$ cat src/rtl/serial_pattern_ctrl.sv
// serial_pattern_ctrl
//   Accepts bytes over a valid/ready handshake and shifts them MSB-first,
//   one bit per clock, through a programmable 4-bit overlapping pattern
//   matcher. Counts matches (saturating) and raises a sticky interrupt when
//   the count reaches a programmable threshold.
//
// Ports
//   clk          clock, rising edge
//   rst          asynchronous, active-high reset
//   cfg_we       config write strobe (honoured only while idle)
//   cfg_seq      pattern, bit 3 is matched first in time
//   cfg_thresh   match count that raises irq (0 disables irq)
//   in_valid     producer has a byte
//   in_data      byte, shifted MSB first
//   in_ready     byte accepted this cycle (high exactly while idle)
//   busy         high while shifting
//   match_pulse  one-cycle pulse per completed match
//   match_cnt    matches since reset/config, saturating
//   irq          sticky threshold interrupt
//   irq_clr      clears irq (a same-edge set wins)
//
// state | meaning
// ------+-----------------------------------------------
// IDLE  | ready for a byte or a config write
// SHIFT | feeding the held byte into the window, 1 bit/clk

module serial_pattern_ctrl #(
  parameter int WIDTH = 8,
  parameter int CNT_W = 8
) (
  input  logic             clk,
  input  logic             rst,
  input  logic             cfg_we,
  input  logic [3:0]       cfg_seq,
  input  logic [CNT_W-1:0] cfg_thresh,
  input  logic             in_valid,
  input  logic [WIDTH-1:0] in_data,
  output logic             in_ready,
  output logic             busy,
  output logic             match_pulse,
  output logic [CNT_W-1:0] match_cnt,
  output logic             irq,
  input  logic             irq_clr
);

  localparam int BC_W = $clog2(WIDTH);
  localparam logic [BC_W-1:0] BC_LAST = BC_W'(WIDTH - 1);
  localparam logic [CNT_W-1:0] CNT_MAX = '1;

  typedef enum logic {IDLE, SHIFT} state_t;

  state_t state, state_next;

  logic [WIDTH-1:0] sr;
  logic [BC_W-1:0]  bit_cnt;
  logic [3:0]       win;
  logic [2:0]       fill;
  logic [3:0]       pat;
  logic [CNT_W-1:0] thr;

  logic             load;
  logic             cfg_load;
  logic             shift_en;

  logic [3:0]       win_next;
  logic [2:0]       fill_next;
  logic [CNT_W-1:0] cnt_plus;
  logic             hit;
  logic             cnt_inc;
  logic             irq_set;

  // state register
  always_ff @(posedge clk or posedge rst) begin
    if (rst) state <= IDLE;
    else     state <= state_next;
  end

  // next state and handshake outputs
  always_comb begin
    state_next = state;
    in_ready   = 1'b0;
    busy       = 1'b0;
    load       = 1'b0;
    cfg_load   = 1'b0;
    shift_en   = 1'b0;
    case (state)
      IDLE: begin
        in_ready = 1'b1;
        if (in_valid) begin
          load       = 1'b1;
          state_next = SHIFT;
        end else if (cfg_we) begin
          cfg_load = 1'b1;
        end
      end
      SHIFT: begin
        busy     = 1'b1;
        shift_en = 1'b1;
        if (bit_cnt == '0) state_next = IDLE;
      end
      default: state_next = IDLE;
    endcase
  end

  // The match decision looks at the window as it will be after this edge,
  // so the pulse and the count land on the edge that shifts in the last bit.
  always_comb begin
    win_next  = {win[2:0], sr[WIDTH-1]};
    fill_next = (fill == 3'd4) ? 3'd4 : fill + 3'd1;
    cnt_plus  = match_cnt + CNT_W'(1);
    hit       = shift_en && (fill_next == 3'd4) && (win_next == pat);
    cnt_inc   = hit && (match_cnt != CNT_MAX);
    // only a real increment can reach thr, so a saturated counter never re-arms irq
    irq_set   = cnt_inc && (thr != '0) && (cnt_plus == thr);
  end

  always_ff @(posedge clk or posedge rst) begin
    if (rst) begin
      sr          <= '0;
      bit_cnt     <= '0;
      win         <= 4'b0000;
      fill        <= 3'd0;
      pat         <= 4'b0110;
      thr         <= '0;
      match_cnt   <= '0;
      match_pulse <= 1'b0;
      irq         <= 1'b0;
    end else begin
      match_pulse <= hit;

      if (load) begin
        sr      <= in_data;
        bit_cnt <= BC_LAST;
      end else if (cfg_load) begin
        pat  <= cfg_seq;
        thr  <= cfg_thresh;
        win  <= 4'b0000;
        fill <= 3'd0;
      end else if (shift_en) begin
        win     <= win_next;
        sr      <= sr << 1;
        fill    <= fill_next;
        bit_cnt <= bit_cnt - BC_W'(1);
      end

      if (cfg_load)     match_cnt <= '0;
      else if (cnt_inc) match_cnt <= cnt_plus;

      if (cfg_load)     irq <= 1'b0;
      else if (irq_set) irq <= 1'b1;
      else if (irq_clr) irq <= 1'b0;
    end
  end

endmodule

$ cat config.mk
export PLATFORM = ihp-sg13g2
export DESIGN_NAME = serial_pattern_ctrl
export DESIGN_NICKNAME = d
export VERILOG_FILES = /design/src/rtl/serial_pattern_ctrl.sv
export SDC_FILE = /design/constraint.sdc
export NUM_CORES = 1
export LEC_CHECK = 0
export ABC_AREA = 1
export BUFFER_PORTS_ARGS = -buffer_cell sg13g2_buf_2
export CELL_PAD_IN_SITES_DETAIL_PLACEMENT = 1
export CELL_PAD_IN_SITES_GLOBAL_PLACEMENT = 1
export CORE_MARGIN = 20
export CORE_UTILIZATION = 40
export CTS_CLUSTER_DIAMETER = 100
export DETAILED_ROUTE_END_ITERATION = 10
export PLACE_DENSITY = 0.78
export SETUP_SLACK_MARGIN = 0.15
export SLEW_MARGIN = 10
export SYNTH_ARGS = -nofsm -noshare
export SYNTH_HDL_FRONTEND = slang
export SYNTH_SLANG_ARGS = --single-unit
$ cat constraint.sdc
create_clock -name clk -period 2.2 [get_ports clk]
set_input_delay 0 -clock clk [delete_from_list [all_inputs] [get_ports clk]]
set_output_delay 0 -clock clk [all_outputs]
set_load 0.02 [all_outputs]
=== Word level (Yosys, flattened, before mapping) ===
Index checks and enable logic that the tools add are counted.

* Word-level logic and storage cells: 60
* Input bits: 25
* Output and inout bits: 12
* Bits in registers: 40

* Equal/unequal tests: 6
* Multiplexer cells: 25
* Add/sub/neg operators: 3
* Reductions and logical operators: 14
* Bitwise operators: 2

{| class="wikitable"
|+ Operators with widths
! cell !! number
|-
| 2-to-1 mux 8 bit || 5
|-
| 2-to-1 mux 3 bit || 8
|-
| 2-to-1 mux 1 bit || 11
|-
| adder 8 x 1 -> 8 bit (second input constant) || 1
|-
| == test 8 bit || 1
|-
| != test 8 bit (second input constant) || 1
|-
| nonzero test 8 bit || 1
|-
| == test 3 bit (second input constant) || 2
|-
| AND reduction 2 bit || 3
|-
| nonzero test 2 bit || 3
|-
| logical AND 1 bit || 5
|-
| == test 4 bit || 1
|-
| adder 3 x 1 -> 3 bit (second input constant) || 1
|-
| logical NOT 3 bit || 1
|-
| nonzero test 3 bit || 1
|-
| subtractor 3 x 1 -> 3 bit (second input constant) || 1
|-
| != test 2 bit (second input constant) || 1
|-
| NOT 1 bit || 2
|-
| case mux 1 bit (2 select lines) || 1
|}

=== Longest topological paths before layout ===
Gate-level depths: netlist of the first run.

* Depth in word-level cells: 10
* Mapped depth: 12
* Gate-level depth less buffers: 12

=== Least setup slack after synthesis of the first run ===
Ideal clock, no wire load.

* Kind: flip-flop to flip-flop
* From: reg match_cnt[0]
* To: reg match_cnt[6]
* Library setup time: 130 ps
* Slack: 974 ps
* Data required time: 2070 ps
* Data arrival time: 1096 ps
* Period minus slack after synthesis: 1226 ps
* Stages on the path, launching flop included: 9
* Buffers on the path: 0
* Cells stage by stage: dfrbpq_1 nand3_1 nor2_2 nand4_1 nor2_2 nor2_2 nor2_2 nand2_1 o21ai_1

* Longest elaborated chain between the ends: 3
* Elaborated cells on any way between the ends: 6
* Classes of those cells: 1 x add/sub; 1 x eq/ne; 2 x mux; 2 x reduce/logical

{| class="wikitable"
|+ RTL lines
! what !! RTL line !! RTL
|-
| from (decl) || 41 || <nowiki>output logic [CNT_W-1:0] match_cnt,</nowiki>
|-
| from (signal assigned) || 147 || <nowiki>else if (cnt_inc) match_cnt <= cnt_plus;</nowiki>
|-
| adder 8 x 1 -> 8 bit or != test 8 bit (tied branches) || 110, 112 ||
|-
| 2-to-1 mux 8 bit or logical AND 1 bit (tied branches) || 147, 112 ||
|-
| 2-to-1 mux 8 bit or nonzero test 2 bit (tied branches) || - ||
|}

Parallel ways exist; a longest one is shown, timed or not. The select of a mux whose other input is x is not followed.
A chain may end at the register's enable or synchronous reset.

=== Worst setup path after layout of the first run ===
* From: reg state
* To: reg thr[5]

* Longest elaborated chain between the ends: 3
* Elaborated cells on any way between the ends: 4
* Classes of those cells: 2 x mux; 1 x bitwise; 1 x reduce/logical

{| class="wikitable"
|+ RTL lines
! what !! RTL line !! RTL
|-
| from (decl) || 52 || <nowiki>state_t state, state_next;</nowiki>
|-
| from (signal assigned) || 75 || <nowiki>else state <= state_next;</nowiki>
|-
| 2-to-1 mux 1 bit || 86 || <nowiki>case (state)</nowiki>
|-
| NOT 1 bit (no line) || - ||
|-
| AND reduction 2 bit (no line) (*) || - ||
|-
| to (signal assigned) || 136 || <nowiki>thr <= cfg_thresh;</nowiki>
|-
| to (decl) || 59 || <nowiki>logic [CNT_W-1:0] thr;</nowiki>
|}

Mark *: on every way between the ends. The rest lies on a longest branch, timed or not.

==> impl_metrics.py, run 1 <==
metrics = {
    "status": {
        "run_status": "finished clean",
    },
    "clock_tree": {
        "clkSinkCount": 40,
        "clock_tree.root_cell": "buf_4",
        "clock_latency_ns": 0.23,
        "cts-resized-gates": 0,
        "clk_path_buf_depth": 2,
        "cts_setup_buffers": 0,
        "cts_inserted_buffers": 9,
        "clk_transition_reported_paths_ns": 0.04,
        "h-tree-depth": 3,
        "tritoncts": "done",
    },
    "floorplan": {
        "placeableCoreArea_mm2": 0.00853,
        "tapCellCount": 0,
        "pin_count": 37,
        "die_area_mm2": 0.0181,
        "row_count": 24,
        "die_height_um": 134,
        "initial_core_util_pct": 41.8,
        "floorplan.die.width_um": 134,
    },
    "setup_path": {
        "slowest_stage": "nand2_1",
        "critPathKind": "register to register",
        "endpoint_class_of_the_critical_path": "register",
        "critPathArrivalTime_ns": 1.53,
        "worstSetupStartpointType": "register",
        "cp_num_buf_inv": 2,
        "crit_path_max_incr_delay_ns": 0.31,
        "crit_required_ns": 2.31,
        "cpLargestDelayFamily": "simple AND/OR/NAND/NOR gates",
        "critical_path.cell_chain": "nor2_1 -> nand2_1 -> buf_1 -> buf_1 -> nor2_1 -> a21oi_1",
        "critical_path_peak_fanout": 8,
    },
    "finish": {
        "share_of_layout_cells_above_drive_strength_1_pct": 16.1,
        "layout.cell_area.non_filler_mm2": 0.00441,
        "antenna_cells_inserted": 0,
        "flow.area_growth_from_synthesis_pct": 23.7,
        "nets": 337,
    },
    "pwr": {
        "p_total_mw": 2.52,
        "switching_component_of_the_power_mw": 0.686,
        "power.density_cell_area_mw_per_mm2": 573,
        "power.share.combinational_pct": 26.3,
        "ir_drop_mv": 3.90,
        "power.clock.fraction_pct": 12.1,
        "swShare_pct": 27.2,
        "total_leakage_power_nw": 249,
        "cellInternalPower_mw": 1.84,
        "share_of_total_power_in_sequential_cells_pct": 61.6,
    },
    "logic_synthesis": {
        "post-synth-top-area-cell": "dfrbpq_1",
        "post_synth_main_area_contributors": "dfrbpq_1, nand2_1, o21ai_1",
        "synth.cell_area_mm2": 0.00356,
        "synth-seq-cells": 40,
        "synth_ff_type": "dfrbpq_1",
        "synth_nets": 263,
        "yosys-top-cells-count": "nand2_1, dfrbpq_1, inv_1, nor2_1, o21ai_1",
        "synth-seq-area-share_pct": 55.0,
        "synth.lib_cells_used.distinct": 18,
        "yosysWarningCount": 1,
        "avgSynthCellArea_um2": 15.0,
        "post-synth-top-count-cell": "nand2_1",
        "synth_top_area_share_pct": 55.0,
        "synthesis.instances": 238,
    },
    "sta": {
        "setup_viol": 0,
        "finalWorstPathRequiredPeriod_ns": 1.42,
        "fanout_violations": 0,
        "layout_setup_ws_ns": 0.777,
        "finClkSkew_ns": 0.00650,
        "period_share_pct": 64.7,
        "fmaxAchievable_ghz": 0.703,
        "grt_setup_unrepaired": "no",
        "maxSlewHeadroom_pct": 84.9,
        "setup-tns-final_ns": 0,
        "final_max_slew_viol_count": 0,
        "tightestPinTransition_ns": 0.378,
        "hold_viol_final": 0,
        "worst_hold_slack_ns": 0.0683,
    },
    "min_path": {
        "hold_path_class": "primary input to register",
    },
    "grt": {
        "grt_usage_pct": 5.74,
        "antenna_violations_before_repair": 0,
        "grt_max_degree": 9,
        "grt_overflow_total": 0,
        "first_global_vias": 1887,
        "grt_pass1_wl_um": 11300,
    },
    "placement": {
        "place.gp.congestion": 0.507,
        "placement.setup.worst_slack_ns": 0.795,
        "postPlaceCellArea_mm2": 0.00393,
        "dp_hpwl_um": 5470,
        "buffer_ports.inserted": 36,
    },
    "detailed_routing": {
        "vias": 1722,
        "routed_wl_per_cell_um": 23.0,
        "drt_wl_total_um": 7130,
        "antenna_left": 0,
        "vias_per_cell": 5.55,
        "drt-pass1-iter-count": 4,
        "drc": 0,
        "drt_first_iter_violations": 56,
    },
    "job": {
        "max_capacitance_violation_total": 0,
    },
}
[layer usage]
layer | global-route usage, % | up-vias | part of all wire [%] | wire length [um]
Metal5 | 0 | - | 0 | 0
Metal4 | 0 | 0 | 0.50 | 36
Metal3 | 8.60 | 6 | 43 | 3070
Metal2 | 15.2 | 789 | 56 | 4020
Metal1 | - | 927 | - | -
[kinds of logic after synthesis]
logic type | share of synthesized area [%]
XOR/XNOR | 3.67
flip-flops | 55.0
AND/OR/NAND/NOR | 26.4
multiplexers | 1.53
AO/OA/AOI/OAI | 7.99
buffers and inverters | 5.45
[cell type report]
cell class / count / area, um2
Clock buffer: 9 / 131
Fill cell: 609 / 4130
Inverter: 30 / 165
Multi-Input combinational cell: 164 / 1410
Sequential cell: 40 / 1960
Timing Repair Buffer: 67 / 742
[through the flow]
step                std cells  utilization [%]
global placement          280             46.1
CTS                       310             51.6
detailed placement        280             46.1
floorplan                 238                -
global route              310             51.6
finish                    310             51.6
[flip-flops by register name, indices dropped and copies added (netlist names), 3 cells and up]
signal	count
match_cnt	8
sr	8
thr	8
pat	4
bit_cnt	3
fill	3
win	3
[path summary, 6_finish.rpt]
kind                                  from          to  slack (ns)  depth (start not counted)
max in group asynchronous              rst      thr[7]        1.55                          4
worst max register to register       state      thr[5]        0.78                          6
worst min register to register  bit_cnt[2]  bit_cnt[2]        0.30                          2
worst max-delay path                 state      thr[5]        0.78                          6
min in group asynchronous              rst       sr[5]        0.12                          2
worst min-delay path              in_valid  bit_cnt[0]        0.07                          3
[power by group through the flow]
stage	combinational (mW)	sequential [mW]	clock, mW
final	0.664	1.56	0.305
after global routing	0.758	1.58	0.341
after CTS	0.674	1.56	0.316
after detailed placement	0.642	1.57	0
after global placement	0.620	1.56	0
after floorplan	0.429	1.56	0
[cells in the final DEF, fill, tap and decap left out]
| master | count |
|---|---|
| nand2_1 | 76 |
| dfrbpq_1 | 40 |
| buf_2 | 36 |
| inv_1 | 29 |
| dlygate4sd3_1 | 21 |
| nor2_1 | 20 |
| o21ai_1 | 19 |
| nand3_1 | 13 |
| a21oi_1 | 10 |
| buf_1 | 10 |
| buf_4 | 9 |
| xnor2_1 | 7 |
| nor2_2 | 4 |
| nor3_1 | 3 |
| mux2_1 | 3 |
| xor2_1 | 2 |
| nand3b_1 | 2 |
| nor2b_1 | 2 |
| a22oi_1 | 2 |
| nand4_1 | 1 |
| inv_2 | 1 |
[worst reg2reg max path, stage delays in order (launching register included)]
cell and delay (ns):
dfrbpq_1 0.25, nor2_1 0.23, nand2_1 0.31, buf_1 0.21
buf_1 0.17, nor2_1 0.09, a21oi_1 0.05
[repair_timing]
action                                 CTS  global route
hold buffers                            21             0
setup endpoints to repair                0             0
endpoints found under the hold margin   21             0
No activity file was read; power rests on OpenSTA's default activity.
==> run 2: changes to the inputs <==
==> constraint.sdc (replaced) <==
create_clock -name clk -period 1.36 [get_ports clk]
set_input_delay 0 -clock clk [delete_from_list [all_inputs] [get_ports clk]]
set_output_delay 0 -clock clk [all_outputs]
set_load 0.02 [all_outputs]
==> run 2 against run 1 <==
Against the previous run:
- via count grew 5.9%
- non-clock buffer count grew 17
- largest power group unchanged
- sequential power is 62% higher
- routed wire length rose by 6.3%
- total power increased by 69%
- critical path depth increased by 2
- utilization increased by 2.7 points
==> impl_metrics.py, run 2 (synthesis results as in run 1) <==
metrics = {
    "status": {
        "run_status": "finished clean",
    },
    "setup_path": {
        "reg2reg_launch_point": "match_cnt[1]",
        "critPathKind": "register to register",
        "endpoint_class_of_the_critical_path": "register",
        "worst-r2r-setup-slack_ns": 0.13,
        "critical_path_peak_fanout": 6,
        "cpLargestDelayFamily": "simple AND/OR/NAND/NOR gates",
        "worstSetupStartpointType": "register",
        "cp_num_buf_inv": 0,
        "worst_r2r_path_depth": 8,
        "r2r-end": "match_cnt[2]",
        "critPathArrivalTime_ns": 1.33,
        "critPathMostFrequentCell": "nor2_2",
        "critical_path.cell_chain": "nand3_1 -> nor2_2 -> nand4_1 -> nor2_2 -> nor2_2 -> nor2_2 -> nand2_2 -> o21ai_1",
        "slowest_stage": "dfrbpq_2",
        "crit_required_ns": 1.45,
        "crit_path_max_incr_delay_ns": 0.21,
    },
    "finish": {
        "flow.area_growth_from_synthesis_pct": 30.0,
        "layout.cell_area.non_filler_mm2": 0.00463,
        "mostFrequentLayoutCells": "nand2_1, buf_2, dfrbpq_1",
        "biggestRegsByFlops": "match_cnt x8, sr x8, thr x8",
        "nets": 354,
        "antenna_cells_inserted": 0,
        "share_of_layout_cells_above_drive_strength_1_pct": 20.4,
        "mostFrequentLayoutCell": "nand2_1",
        "layout_fillers": 622,
    },
    "sta": {
        "fmaxAchievable_ghz": 0.810,
        "fanout_violations": 0,
        "setup_viol": 0,
        "period_share_pct": 90.7,
        "maxSlewHeadroom_pct": 87.1,
        "finalWorstPathRequiredPeriod_ns": 1.23,
        "final_max_slew_viol_count": 0,
        "setup-tns-final_ns": 0,
        "finClkSkew_ns": 0.00623,
        "hold_viol_final": 0,
        "layout_setup_ws_ns": 0.126,
        "grt_setup_unrepaired": "yes",
        "tightestPinTransition_ns": 0.325,
    },
    "clock_tree": {
        "clock_latency_ns": 0.23,
        "clock_tree.root_cell": "buf_4",
        "clk_transition_reported_paths_ns": 0.04,
        "clk_path_buf_depth": 2,
        "cts_inserted_buffers": 9,
        "tritoncts": "done",
        "h-tree-depth": 3,
        "clkSinkCount": 40,
    },
    "grt": {
        "grt_max_degree": 9,
        "grt_pass1_wl_um": 11800,
        "grt_usage_pct": 5.95,
        "grt_overflow_total": 0,
        "first_global_vias": 1915,
        "antenna_violations_before_repair": 0,
    },
    "min_path": {
        "holdPathStages": 4,
        "hold_path_class": "primary input to register",
        "timing.hold.worst_endpoint": "win[2]",
        "worst_hold_startpoint": "cfg_we",
    },
    "placement": {
        "placement.setup.worst_slack_ns": 0.163,
        "postPlaceCellArea_mm2": 0.00397,
        "dp_hpwl_um": 5360,
        "buffer_ports.inserted": 36,
        "place.gp.congestion": 0.493,
    },
    "detailed_routing": {
        "antenna_left": 0,
        "routed_wl_per_cell_um": 22.7,
        "drt_wl_total_um": 7580,
        "drc": 0,
        "vias_per_cell": 5.46,
        "drt_first_iter_violations": 95,
        "vias": 1823,
        "drt-pass1-iter-count": 4,
    },
    "floorplan": {
        "initial_core_util_pct": 41.8,
        "tapCellCount": 0,
        "row_count": 24,
        "placeableCoreArea_mm2": 0.00853,
        "die_area_mm2": 0.0181,
        "floorplan.die.width_um": 134,
        "die_height_um": 134,
        "pin_count": 37,
    },
    "pwr": {
        "p_total_mw": 4.27,
        "ir_drop_mv": 7.75,
        "power.density_cell_area_mw_per_mm2": 921,
        "total_leakage_power_nw": 232,
    },
    "job": {
        "max_capacitance_violation_total": 0,
    },
}
[run 2: cell count changes in the layout (fill, tap and decap cells not counted)]
cell,change
buf_1,+22
buf_2,+2
dfrbpq_1,-6
dfrbpq_2,+6
inv_1,-1
inv_4,+1
nand2_1,-7
nand2_2,+7
nor2_1,-2
nor2_2,+2
[run 2: worst max path at each step]
stage | from | to | slack, ns | cells past startpoint
global route | match_cnt[1] | irq | 0.03 | 13
floorplan | match_cnt[1] | match_cnt[6] | 0.16 | 8
CTS | match_cnt[0] | match_cnt[1] | 0.19 | 8
global placement | match_cnt[1] | match_cnt[5] | 0.22 | 8
detailed placement | match_cnt[1] | match_cnt[1] | 0.16 | 8
finish | match_cnt[1] | match_cnt[2] | 0.13 | 8
[run 2: layout make-up]
type	count	area, um2	share of cell area, %
Sequential cell	40	1970	42.5
Multi-Input combinational cell	164	1440	31.1
Timing Repair Buffer	84	869	18.8
Clock buffer	16	181	3.92
Inverter	30	171	3.68
[run 2: repair_timing]
action	CTS	global route
setup buffers	1	11
pin swaps	1	13
resized for setup	0	17
hold endpoints to repair	21	0
setup endpoints to repair	4	9
hold buffers	21	0
[run 2: through the flow]
step           util (%)  hold WS (ns)  std cells
5_1_grt            54.3        0.0819        334
6_report           54.3        0.0896        334
3_3_place_gp       46.5         0.143        285
3_5_place_dp       46.5         0.147        285
4_1_cts            52.8        0.0747        323
2_1_floorplan         -        0.0816        238
[run 2: worst register-to-register path, stage by stage, from the launching register on]
cell and delay [ns]:
dfrbpq_2 0.21, nand3_1 0.13, nor2_2 0.12, nand4_1 0.16, nor2_2 0.10, nor2_2 0.07
nor2_2 0.17, nand2_2 0.08, o21ai_1 0.05
[run 2: power breakdown]
| group | switching (mW) | internal, mW |
|---|---|---|
| registers | 0.256 | 2.27 |
| logic | 0.636 | 0.518 |
| clock network | 0.286 | 0.300 |
[run 2: routing by layer]
layer / global-route usage [%] / share of wire [%] / wire length [um] / vias to the layer above
Metal1: - / - / - / 966
Metal2: 16.0 / 57 / 4350 / 849
Metal3: 8.72 / 42 / 3170 / 8
Metal4: 0 / 0.82 / 62 / 0
Metal5: 0 / 0 / 0 / -
